`src/rtl/mux4_arb_pkg.sv`:
```
// Shared types and helpers for the round-robin 4-to-1 mux arbiter.
package mux4_arb_pkg;

  localparam int unsigned NUM_REQ = 4;
  localparam int unsigned IDX_W   = 2;

  typedef enum logic {
    IDLE  = 1'b0,
    GRANT = 1'b1
  } arb_state_e;

  // Mux select lines carry the owner index with its two bits swapped.
  function automatic logic [1:0] idx_to_select(input logic [IDX_W-1:0] index);
    return {index[0], index[1]};
  endfunction

endpackage

```
`src/rtl/mux4_rr_pick.sv`:
```
// Combinational rotate-priority picker: first requester after last_owner, wrapping.
module mux4_rr_pick
  import mux4_arb_pkg::*;
(
  input  logic [NUM_REQ-1:0] req,
  input  logic [IDX_W-1:0]   last_owner,
  output logic               found,
  output logic [IDX_W-1:0]   index
);

  logic [IDX_W-1:0] cand;

  // Walk from lowest to highest priority so the highest-priority hit wins.
  always_comb begin
    found = 1'b0;
    index = last_owner;
    cand  = last_owner;
    for (int k = NUM_REQ; k >= 1; k--) begin
      cand = last_owner + IDX_W'(k);
      if (req[cand]) begin
        found = 1'b1;
        index = cand;
      end
    end
  end

endmodule

```
`src/rtl/mux4_rr_arbiter.sv`:
```
// Round-robin arbiter in front of a shared 4-to-1, 1-bit mux, with registered data.
// Optional per-requester grant counters are enabled with MUX4_ARB_STATS_EN.
module mux4_rr_arbiter
  import mux4_arb_pkg::*;
#(
  parameter int unsigned MAX_HOLD = 8,
  parameter int unsigned HOLD_W   = 8
) (
  input  logic               clk,
  input  logic               reset,
  input  logic [NUM_REQ-1:0] req,
  input  logic [NUM_REQ-1:0] data_in,
  output logic [NUM_REQ-1:0] grant,
  output logic [1:0]         select,
  output logic               busy,
  output logic               data_out,
  output logic               data_valid
`ifdef MUX4_ARB_STATS_EN
  ,
  output logic [31:0]        grant_cnt
`endif
);

  arb_state_e        state_q;
  logic [IDX_W-1:0]  owner_q;
  logic [IDX_W-1:0]  last_q;
  logic [HOLD_W-1:0] hold_q;
  logic [NUM_REQ-1:0] grant_q;
  logic [1:0]        select_q;
  logic              data_q;
  logic              valid_q;

  logic              keep_c;
  logic              start_c;
  logic [IDX_W-1:0]  pick_last_c;
  logic              pick_found;
  logic [IDX_W-1:0]  pick_index;

  // While granted, a release rotates priority so the current owner goes last.
  assign pick_last_c = (state_q == GRANT) ? owner_q : last_q;
  assign keep_c      = (state_q == GRANT) && req[owner_q] &&
                       (hold_q < HOLD_W'(MAX_HOLD - 1));
  assign start_c     = pick_found && !keep_c;

  mux4_rr_pick u_pick (
    .req        (req),
    .last_owner (pick_last_c),
    .found      (pick_found),
    .index      (pick_index)
  );

  always_ff @(posedge clk) begin
    if (reset) begin
      state_q  <= IDLE;
      owner_q  <= '0;
      last_q   <= IDX_W'(NUM_REQ - 1);
      hold_q   <= '0;
      grant_q  <= '0;
      select_q <= 2'b00;
      data_q   <= 1'b0;
      valid_q  <= 1'b0;
    end else begin
      valid_q <= (state_q == GRANT);
      if (state_q == GRANT) begin
        data_q <= data_in[owner_q];
      end

      if (state_q == GRANT && !keep_c) begin
        last_q <= owner_q;
      end

      if (keep_c) begin
        hold_q <= hold_q + HOLD_W'(1);
      end else if (start_c) begin
        state_q  <= GRANT;
        owner_q  <= pick_index;
        hold_q   <= '0;
        grant_q  <= NUM_REQ'(1) << pick_index;
        select_q <= idx_to_select(pick_index);
      end else begin
        state_q <= IDLE;
        grant_q <= '0;
      end
    end
  end

  assign grant      = grant_q;
  assign select     = select_q;
  assign busy       = (state_q == GRANT);
  assign data_out   = data_q;
  assign data_valid = valid_q;

`ifdef MUX4_ARB_STATS_EN
  logic [7:0] cnt_q [NUM_REQ];

  // Saturating count of grant starts, including self re-grants after timeout.
  always_ff @(posedge clk) begin
    if (reset) begin
      for (int i = 0; i < NUM_REQ; i++) cnt_q[i] <= '0;
    end else if (start_c && cnt_q[pick_index] != 8'hFF) begin
      cnt_q[pick_index] <= cnt_q[pick_index] + 8'd1;
    end
  end

  for (genvar g = 0; g < NUM_REQ; g++) begin : g_cnt
    assign grant_cnt[g*8 +: 8] = cnt_q[g];
  end
`endif

endmodule

```
`config.mk`:
```
export PLATFORM = asap7
export DESIGN_NAME = mux4_rr_arbiter
export DESIGN_NICKNAME = d
export VERILOG_FILES = /design/src/rtl/mux4_arb_pkg.sv /design/src/rtl/mux4_rr_pick.sv /design/src/rtl/mux4_rr_arbiter.sv
export SDC_FILE = /design/constraint.sdc
export NUM_CORES = 1
export LEC_CHECK = 0
export ABC_AREA = 1
export BUFFER_PORTS_ARGS = -buffer_cell BUFx2_ASAP7_75t_R
export CORE_ASPECT_RATIO = 0.7
export CORE_UTILIZATION = 40
export CORNER = BC
export CTS_CLUSTER_SIZE = 30
export DETAILED_ROUTE_END_ITERATION = 10
export PLACE_DENSITY = 0.66
export SLEW_MARGIN = 20
export SYNTH_ARGS = -nofsm -noshare
export SYNTH_HDL_FRONTEND = slang
export SYNTH_HIERARCHICAL = 1
export SYNTH_MINIMUM_KEEP_SIZE = 0
export SYNTH_SLANG_ARGS = --single-unit
```
`constraint.sdc`:
```
# times in ps, capacitances in fF
create_clock -name clk -period 300 [get_ports clk]
set_input_delay 30 -clock clk [delete_from_list [all_inputs] [get_ports clk]]
set_output_delay 30 -clock clk [all_outputs]
set_load 0.5 [all_outputs]
```
==> flow_metrics.tcl, run 1 <==
set metrics [dict create \
    outcome "finished clean" \
    path_buf_inv 2 \
    grt_first_pass_wirelength_um 498 \
    ant_nets 0 \
    crit_required_ps 320 \
    clock_latency_ps 32 \
    path_delay_family "simple AND/OR/NAND/NOR gates" \
    clock_path_buffers 2 \
    drive_gt1_frac 0.350 \
    fin_cells 203 \
    post_cts_resized 0 \
    rows 20 \
    final_common_cell "NAND2x1" \
    layout_common_cells "NAND2x1 (24), BUFx2 (21), INVx1 (20)" \
    wire_per_inst_um 1.43 \
    p_leak_nw 12.0 \
    grt_usage 0.0517 \
    synth_cell_type_count 25 \
    vias 1093 \
    reg2reg_from "busy$_SDFFE_PP0N_" \
    clk_pin_slew_ps 20 \
    cpMaxStageDelayCell "DFFHQNx1" \
    startpoint "busy$_SDFFE_PP0N_" \
    r2r_slack_ps 33 \
    r2r_cells 10 \
    post-cts-setup-buffer-count 0 \
    drc 0 \
    io_pins 19 \
    fin_nets 174 \
    drt-pass1-iter-count 3 \
    initialDrtViolationCount 16 \
    timing.final.ws_setup_ps 32.6 \
    wl_m2_um 129 \
    powerDensity_nw_per_um2 28600 \
    finalSetupViolCount 0 \
    synth.avg_cell_area_sq_um 0.124 \
    yosysSeqAreaShare 0.229 \
    fill_cells 228 \
    start_util 0.415 \
    rsz0062_at_grt "false" \
    synth_warnings 33 \
    fin_crit_sh 0.891 \
    tns_ps 0 \
    worstMarginPinSlew_ps 91.5 \
    clock_skew_ps 2.58 \
    core_area_sq_um 42.9 \
    cpMostUsedCell "NAND2x1" \
    area_growth_pct 11.5 \
    portBuffers 18 \
    synth.net_count 154 \
    grt-ovfl-total 0 \
    ir_drop_mv 7.01 \
    slew_headroom 0.714 \
    grt_pass1_vias 1156 \
    drv_slew 0 \
    crit_fanout 8 \
    r2r_end "hold_q[1]$_SDFFE_PP0P_" \
    fin_crit_ps 267 \
    crit_end "hold_q[1]$_SDFFE_PP0P_" \
    hpwl_um 247 \
    dr_wl_m3_um 133 \
    crit_arrival_ps 287 \
    root_buffer "BUFx2" \
    vias_per_cell 5.38 \
    placed_cells 199 \
    die-area_sq_um 75.6 \
    die_h_um 7.58 \
    m4_length_um 21 \
    cts-buffers-inserted 3 \
    path_class "register to register" \
    fmax_mhz 3740 \
    grt_max_degree 13 \
    start_kind "register" \
    clock_sinks 14 \
    max-cap-violations 0 \
    cts_tree "done" \
    hold_violations 0 \
    cts_hold_buf 0 \
    die_x_um 9.97 \
    path_depth 10 \
    min_path_type "primary input to register" \
    h-tree-depth 1 \
    cp_slowest_stage_delay_ps 55 \
    synth_area_sq_um 17.8 \
    dp_slack_ps 32.0 \
    syn_inst 144 \
    wirelength_um 290 \
    crit_chain "NOR2x1 -> AO21x1 -> BUFx3 -> XNOR2x1 -> NAND2x1 -> NAND2x1 -> OR4x1 -> INVx1 -> NAND3x1 -> AOI21x1" \
    cp-end-kind "register" \
    place.gp.congestion 0.519 \
    ys_ff_latch 14 \
    n_antenna_cell 0 \
]
power by group:
part	switching, mW	internal (mW)
Combinational	0.246	0.163
Sequential	0.0130	0.101
Clock	0.0237	0.0215
layer usage:
metal	GRT usage	vias up	share of wire
M1	-	475	-
M2	0.115	579	0.44
M3	0.101	30	0.46
M4	0.0237	9	0.072
M5	0.0125	0	0.017
M6	0	0	0
M7	0	-	0
worst min-delay path by stage:
| stage | from | end | depth (start not counted) |
|---|---|---|---|
| 2_1_floorplan | reset | hold_q[2]$_SDFFE_PP0P_ | 2 |
| 5_1_grt | reset | select[0]$_SDFFE_PP0P_ | 2 |
| 3_3_place_gp | hold_q[2]$_SDFFE_PP0P_ | hold_q[2]$_SDFFE_PP0P_ | 3 |
| 6_report | reset | data_valid$_SDFF_PP0_ | 2 |
| 3_5_place_dp | hold_q[2]$_SDFFE_PP0P_ | hold_q[2]$_SDFFE_PP0P_ | 3 |
| 4_1_cts | reset | select[0]$_SDFFE_PP0P_ | 2 |
cell families (layout without fill, tap and decap cells):
family	Yosys count	in the layout	synth area share
AND/OR/NAND/NOR	61	61	0.380
buffers and inverters	33	52	0.147
AO/OA/AOI/OAI	32	32	0.205
flip-flops	14	14	0.229
XOR/XNOR	4	4	0.0385
metrics by stage:
stage / hold WS, ps / total power, mW / cell area (sq um) / util
final: 18.0 / 0.568 / 19.9 / 0.463
after global routing: 18.7 / 0.591 / 19.9 / 0.463
after CTS: 19.0 / 0.573 / 19.9 / 0.463
after detailed placement: 44.9 / 0.528 / 19.5 / 0.455
after global placement: 44.2 / 0.522 / 19.5 / 0.455
after floorplan: 34.9 / 0.509 / 17.8 / -
worst register-to-register path, delay by kind of cell (launching register included):
kind | cells | stage delay [ps]
AO/OA/AOI/OAI | 2 | 30
XOR/XNOR | 1 | 27
buffers and inverters | 2 | 48
flip-flops | 1 | 55
AND/OR/NAND/NOR | 5 | 96
cell type report:
class                           count  area (sq um)  share of cell area
Sequential cell                    14          4.08               0.206
Multi-Input combinational cell     97          11.1               0.559
Clock buffer                        4         0.335              0.0169
Timing Repair Buffer               22          1.66              0.0837
Tap cell                           40          1.17              0.0587
Inverter                           26          1.52              0.0764
Yosys cell counts:
cell | instances | area, sq um
AND2x2 | 3 | 0.262
AO21x1 | 4 | 0.350
AOI21x1 | 13 | 1.52
AOI22x1 | 1 | 0.146
BUFx12f | 3 | 0.787
BUFx2 | 2 | 0.146
BUFx3 | 2 | 0.175
DFFHQNx1 | 14 | 4.08
INVx1 | 20 | 0.875
INVx2 | 2 | 0.117
INVx4 | 1 | 0.0875
INVx8 | 3 | 0.437
NAND2x1 | 24 | 2.10
NAND2x2 | 5 | 0.729
NAND3x1 | 7 | 1.12
NOR2x1 | 11 | 0.962
NOR2x2 | 8 | 1.17
NOR3x1 | 2 | 0.321
OA21x2 | 7 | 0.714
OA31x2 | 1 | 0.219
OAI21x1 | 6 | 0.700
OR4x1 | 1 | 0.102
XNOR2x1 | 1 | 0.175
XOR2x1 | 2 | 0.350
XOR2x2 | 1 | 0.160
state kept, by name (all words and copies together) (netlist names):
register and cells:
busy 1, data_out 1, data_valid 1, grant 4, hold_q 3, last_q 2, owner_q 1, select 1
No activity file was read; power rests on OpenSTA's default activity.
==> run 2, diff against run 1 <==
Settings changed: CORE_UTILIZATION 40 to 57, PLACE_DENSITY 0.66 to 0.86.
==> run 2 against run 1 <==
Net effect: hold slack worse by 0.54 ps; non-clock buffer count unchanged; count of clock-buffer cells in the layout unchanged; largest power group unchanged; cell count shrank 3.0%; sequential power hardly changed; wire length decreased by 2.4%; first-iteration DRC count fell by 38%; die area decreased by 23%; via count is 0.91% higher; combinational power is essentially flat; cell area shrank 0.88%.
==> flow_metrics.tcl, run 2 (same netlist as run 1, synthesis figures left out) <==
set metrics [dict create \
    hpwl_um 239 \
    clock_skew_ps 2.02 \
    final_common_cell "NAND2x1" \
    fmax_mhz 3770 \
    cts_hold_buf 0 \
    fin_nets 174 \
    cp-end-kind "register" \
    min_path_type "primary input to register" \
    post-cts-setup-buffer-count 0 \
    start_kind "register" \
    area_growth_pct 10.6 \
    grt_max_degree 13 \
    initialDrtViolationCount 10 \
    cp_slowest_stage_delay_ps 55 \
    grt_first_pass_wirelength_um 484 \
    core_area_sq_um 30.5 \
    die_h_um 6.68 \
    grt_pass1_vias 1176 \
    start_util 0.584 \
    drt-pass1-iter-count 3 \
    vias 1103 \
    clock_path_buffers 2 \
    clock_sinks 14 \
    wirelength_um 283 \
    drc 0 \
    ir_drop_mv 5.91 \
    die_x_um 8.68 \
    cts-buffers-inserted 3 \
    p_int_mw 0.285 \
    p_comb_frac 0.717 \
    worstMarginPinSlew_ps 91.9 \
    hold_violations 0 \
    cpMaxStageDelayCell "DFFHQNx1" \
    root_buffer "BUFx2" \
    layout_common_cells "NAND2x1 (24), BUFx2 (21), INVx1 (20)" \
    die-area_sq_um 57.9 \
    crit_required_ps 322 \
    portBuffers 18 \
    place.gp.congestion 0.493 \
    io_pins 19 \
    crit_fanout 8 \
    outcome "finished clean" \
    vias_per_cell 5.60 \
    rsz0062_at_grt "false" \
    grt-ovfl-total 0 \
    grt_usage 0.0669 \
    cts_tree "done" \
    p_leak_nw 12.0 \
    tns_ps 0 \
    powerDensity_nw_per_um2 28900 \
    drv_slew 0 \
    h-tree-depth 1 \
    path_class "register to register" \
    clk_pin_slew_ps 20 \
    p_total_mw 0.569 \
    fin_crit_ps 265 \
    finalSetupViolCount 0 \
    p_sw_mw 0.284 \
    post_cts_resized 0 \
    crit_chain "NOR2x1 -> AO21x1 -> BUFx3 -> INVx8 -> NAND2x2 -> NAND2x2 -> NAND2x1 -> NAND2x1 -> AOI21x1 -> XOR2x1 -> INVx1 -> AND2x2 -> NAND3x1 -> AOI21x1" \
    drive_gt1_frac 0.350 \
    rows 17 \
    fin_crit_sh 0.885 \
    wire_per_inst_um 1.44 \
    max-cap-violations 0 \
    n_antenna_cell 0 \
    clock_latency_ps 32 \
    switching_share 0.498 \
    slew_headroom 0.713 \
    power.share.clock 0.082 \
    ant_nets 0 \
    crit_arrival_ps 288 \
    largest_reg_flops 4 \
    p_seq_frac 0.201 \
]
## run 2: cell counts in the layout (fill, tap and decap cells not counted)
Identical to the previous run, type by type.
## run 2: path summary, 6_finish.rpt
| path | startpoint | slack, ps | cells after the start | to |
|---|---|---|---|---|
| setup / recovery | busy$_SDFFE_PP0N_ | 35 | 14 | grant[2]$_SDFFE_PP0N_ |
| hold / removal | reset | 17 | 2 | hold_q[1]$_SDFFE_PP0P_ |
| setup reg to reg | busy$_SDFFE_PP0N_ | 35 | 14 | grant[2]$_SDFFE_PP0N_ |
| hold reg to reg | hold_q[2]$_SDFFE_PP0P_ | 46 | 3 | hold_q[2]$_SDFFE_PP0P_ |
## run 2: metal layers
layer  routed length, um  global-route usage  vias up
M2                   113               0.137      566
M3                   134               0.143       49
M1                     -                   -      476
M7                     0                   0        -
M4                    28              0.0315       12
M6                     0                   0        0
M5                     6              0.0134        0
## run 2: metrics by stage
step / cells / setup slack [ps] / cell area (sq um) / util / hold slack, ps
detailed placement: 193 / 32.3 / 19.3 / 0.635 / 45.0
finish: 197 / 34.6 / 19.7 / 0.646 / 17.5
floorplan: 144 / 37.9 / 17.8 / - / 34.9
global route: 197 / 25.3 / 19.7 / 0.646 / 18.7
CTS: 197 / 36.2 / 19.7 / 0.646 / 17.9
global placement: 193 / 37.3 / 19.3 / 0.635 / 44.4
## run 2: power groups by stage
stage | clock [mW] | combinational (mW) | sequential [mW]
after detailed placement | 0 | 0.409 | 0.118
after floorplan | 0 | 0.394 | 0.115
after global placement | 0 | 0.403 | 0.117
after global routing | 0.0490 | 0.425 | 0.115
final | 0.0468 | 0.408 | 0.115
after CTS | 0.0468 | 0.410 | 0.115
## run 2: cell type report
type | count | area, sq um
clock buffer | 4 | 0.335
fill | 175 | 10.8
inverter | 26 | 1.52
multi-input combinational | 97 | 11.1
sequential | 14 | 4.08
tap | 34 | 0.991
timing repair buffer | 22 | 1.66
## run 2: critical path, delay by kind of cell (launching register included)
family | cells | cell delay, ps
AOI/OAI and AO/OA | 3 | 40
xor gates and xnor gates | 1 | 23
buffers and inverters | 3 | 47
DFF | 1 | 55
and+or+nand+nor | 7 | 85
==> run 3, diff against run 2 <==
Settings changed: CORE_UTILIZATION 57 to 60, PLACE_DENSITY 0.86 to 0.89.
Clock period 300 ps to 328 ps, I/O delays scaled along.
==> run 3 against run 2 <==
Net effect: hold slack better by 4.9 ps; core utilization up 4.8 points; count of clock-buffer cells in the layout down 1; die area down 3.7%.
==> flow_metrics.tcl, run 3 (same netlist as run 1, synthesis figures left out) <==
set metrics [dict create \
    clock_skew_ps 1.59 \
    crit_arrival_ps 307 \
    place.gp.congestion 0.490 \
    drv_slew 0 \
    clk_pin_slew_ps 18 \
    clock_path_buffers 2 \
    drc 0 \
    cp_slowest_stage_delay_ps 54 \
    start_kind "register" \
    die_h_um 6.56 \
    post_cts_resized 0 \
    n_antenna_cell 0 \
    crit_chain "NOR2x1 -> AO21x1 -> XNOR2x1 -> OAI21x1 -> NAND2x1 -> AOI21x1 -> XOR2x1 -> INVx1 -> AND2x2 -> NAND3x1 -> AOI21x1" \
    outcome "finished clean" \
    area_growth_pct 9.09 \
    crit_fanout 8 \
    grt_max_degree 13 \
    cts_hold_buf 0 \
    p_leak_nw 11.8 \
    clock_sinks 14 \
    die_x_um 8.51 \
    core_area_sq_um 28.0 \
    fill_cells 149 \
    min_path_type "primary input to register" \
    max-cap-violations 0 \
    clock_latency_ps 31 \
    grt_first_pass_wirelength_um 487 \
    wire_per_inst_um 1.41 \
    die-area_sq_um 55.8 \
    cp-end-kind "register" \
    final_common_cell "NAND2x1" \
    path_buf_inv 1 \
    grt-ovfl-total 0 \
    vias 1136 \
    cpMostUsedCell "AOI21x1" \
    h-tree-depth 1 \
    root_buffer "BUFx2" \
    powerDensity_nw_per_um2 26200 \
    fin_crit_sh 0.872 \
    initialDrtViolationCount 22 \
    fmax_mhz 3500 \
    start_util 0.636 \
    cts-buffers-inserted 3 \
    grt_usage 0.0690 \
    grt_pass1_vias 1196 \
    p_total_mw 0.509 \
    rows 16 \
    cpMaxStageDelayCell "DFFHQNx1" \
    ant_nets 0 \
    cts_tree "done" \
    fin_crit_ps 286 \
    io_pins 19 \
    fin_nets 173 \
    largest_reg_flops 4 \
    rsz0062_at_grt "false" \
    ir_drop_mv 5.46 \
    multi_input_area_sq_um 11.1 \
    drive_gt1_frac 0.342 \
    hpwl_um 237 \
    seq_area_sq_um 4.08 \
    drt-pass1-iter-count 2 \
    worstMarginPinSlew_ps 92.3 \
    fin_area_sq_um 19.4 \
    tns_ps 0 \
    wirelength_um 273 \
    vias_per_cell 5.89 \
    portBuffers 18 \
    post-cts-setup-buffer-count 0 \
    crit_required_ps 349 \
    slew_headroom 0.712 \
    finalSetupViolCount 0 \
    hold_violations 0 \
    layout_common_cells "NAND2x1 (24), BUFx2 (21), INVx1 (20)" \
    dpl_cell_area_sq_um 19.2 \
    path_class "register to register" \
    path_delay_family "compound AO/OA/AOI/OAI gates" \
]
[run 3: worst paths after layout]
kind | to | slack, ps | depth (start not counted) | startpoint
max | grant[2]$_SDFFE_PP0N_ | 42 | 11 | busy$_SDFFE_PP0N_
min | data_valid$_SDFF_PP0_ | 22 | 2 | reset
max reg2reg | grant[2]$_SDFFE_PP0N_ | 42 | 11 | busy$_SDFFE_PP0N_
min reg2reg | hold_q[2]$_SDFFE_PP0P_ | 45 | 3 | hold_q[2]$_SDFFE_PP0P_
[run 3: per-layer routing]
layer  wire length, um  global-route usage  up-vias
M7                   0                   0        -
M6                   0                   0        0
M5                   4              0.0113        0
M4                  36              0.0316       12
M3                 132               0.135       70
M2                 100               0.158      581
M1                   -                   -      473
[run 3: final cells by class]
type / count / share of cell area
Clock buffer: 3 / 0.0113
Inverter: 26 / 0.0781
Multi-Input combinational cell: 97 / 0.571
Sequential cell: 14 / 0.210
Tap cell: 32 / 0.0480
Timing Repair Buffer: 21 / 0.0811
[run 3: worst reg2reg max path, delay by kind of cell, from the launching register on]
family / cells / stage delay (ps)
AO/OA/AOI/OAI: 4 / 90
XOR/XNOR: 2 / 61
buffers and inverters: 1 / 14
AND/OR/NAND/NOR: 4 / 58
flip-flops: 1 / 54
[run 3: power by group]
part           internal [mW]  switching [mW]  total [mW]
logic                  0.148           0.223       0.372
clock network         0.0124          0.0203      0.0327
registers             0.0925          0.0123       0.105
[run 3: through the flow]
step | hold slack, ps | worst slack (ps) | util | cells
6_report | 22.4 | 42.1 | 0.694 | 193
2_1_floorplan | 37.7 | 65.9 | - | 144
3_3_place_gp | 44.2 | 46.8 | 0.686 | 190
5_1_grt | 23.4 | 29.6 | 0.694 | 193
3_5_place_dp | 44.9 | 41.7 | 0.686 | 190
4_1_cts | 21.8 | 43.1 | 0.694 | 193
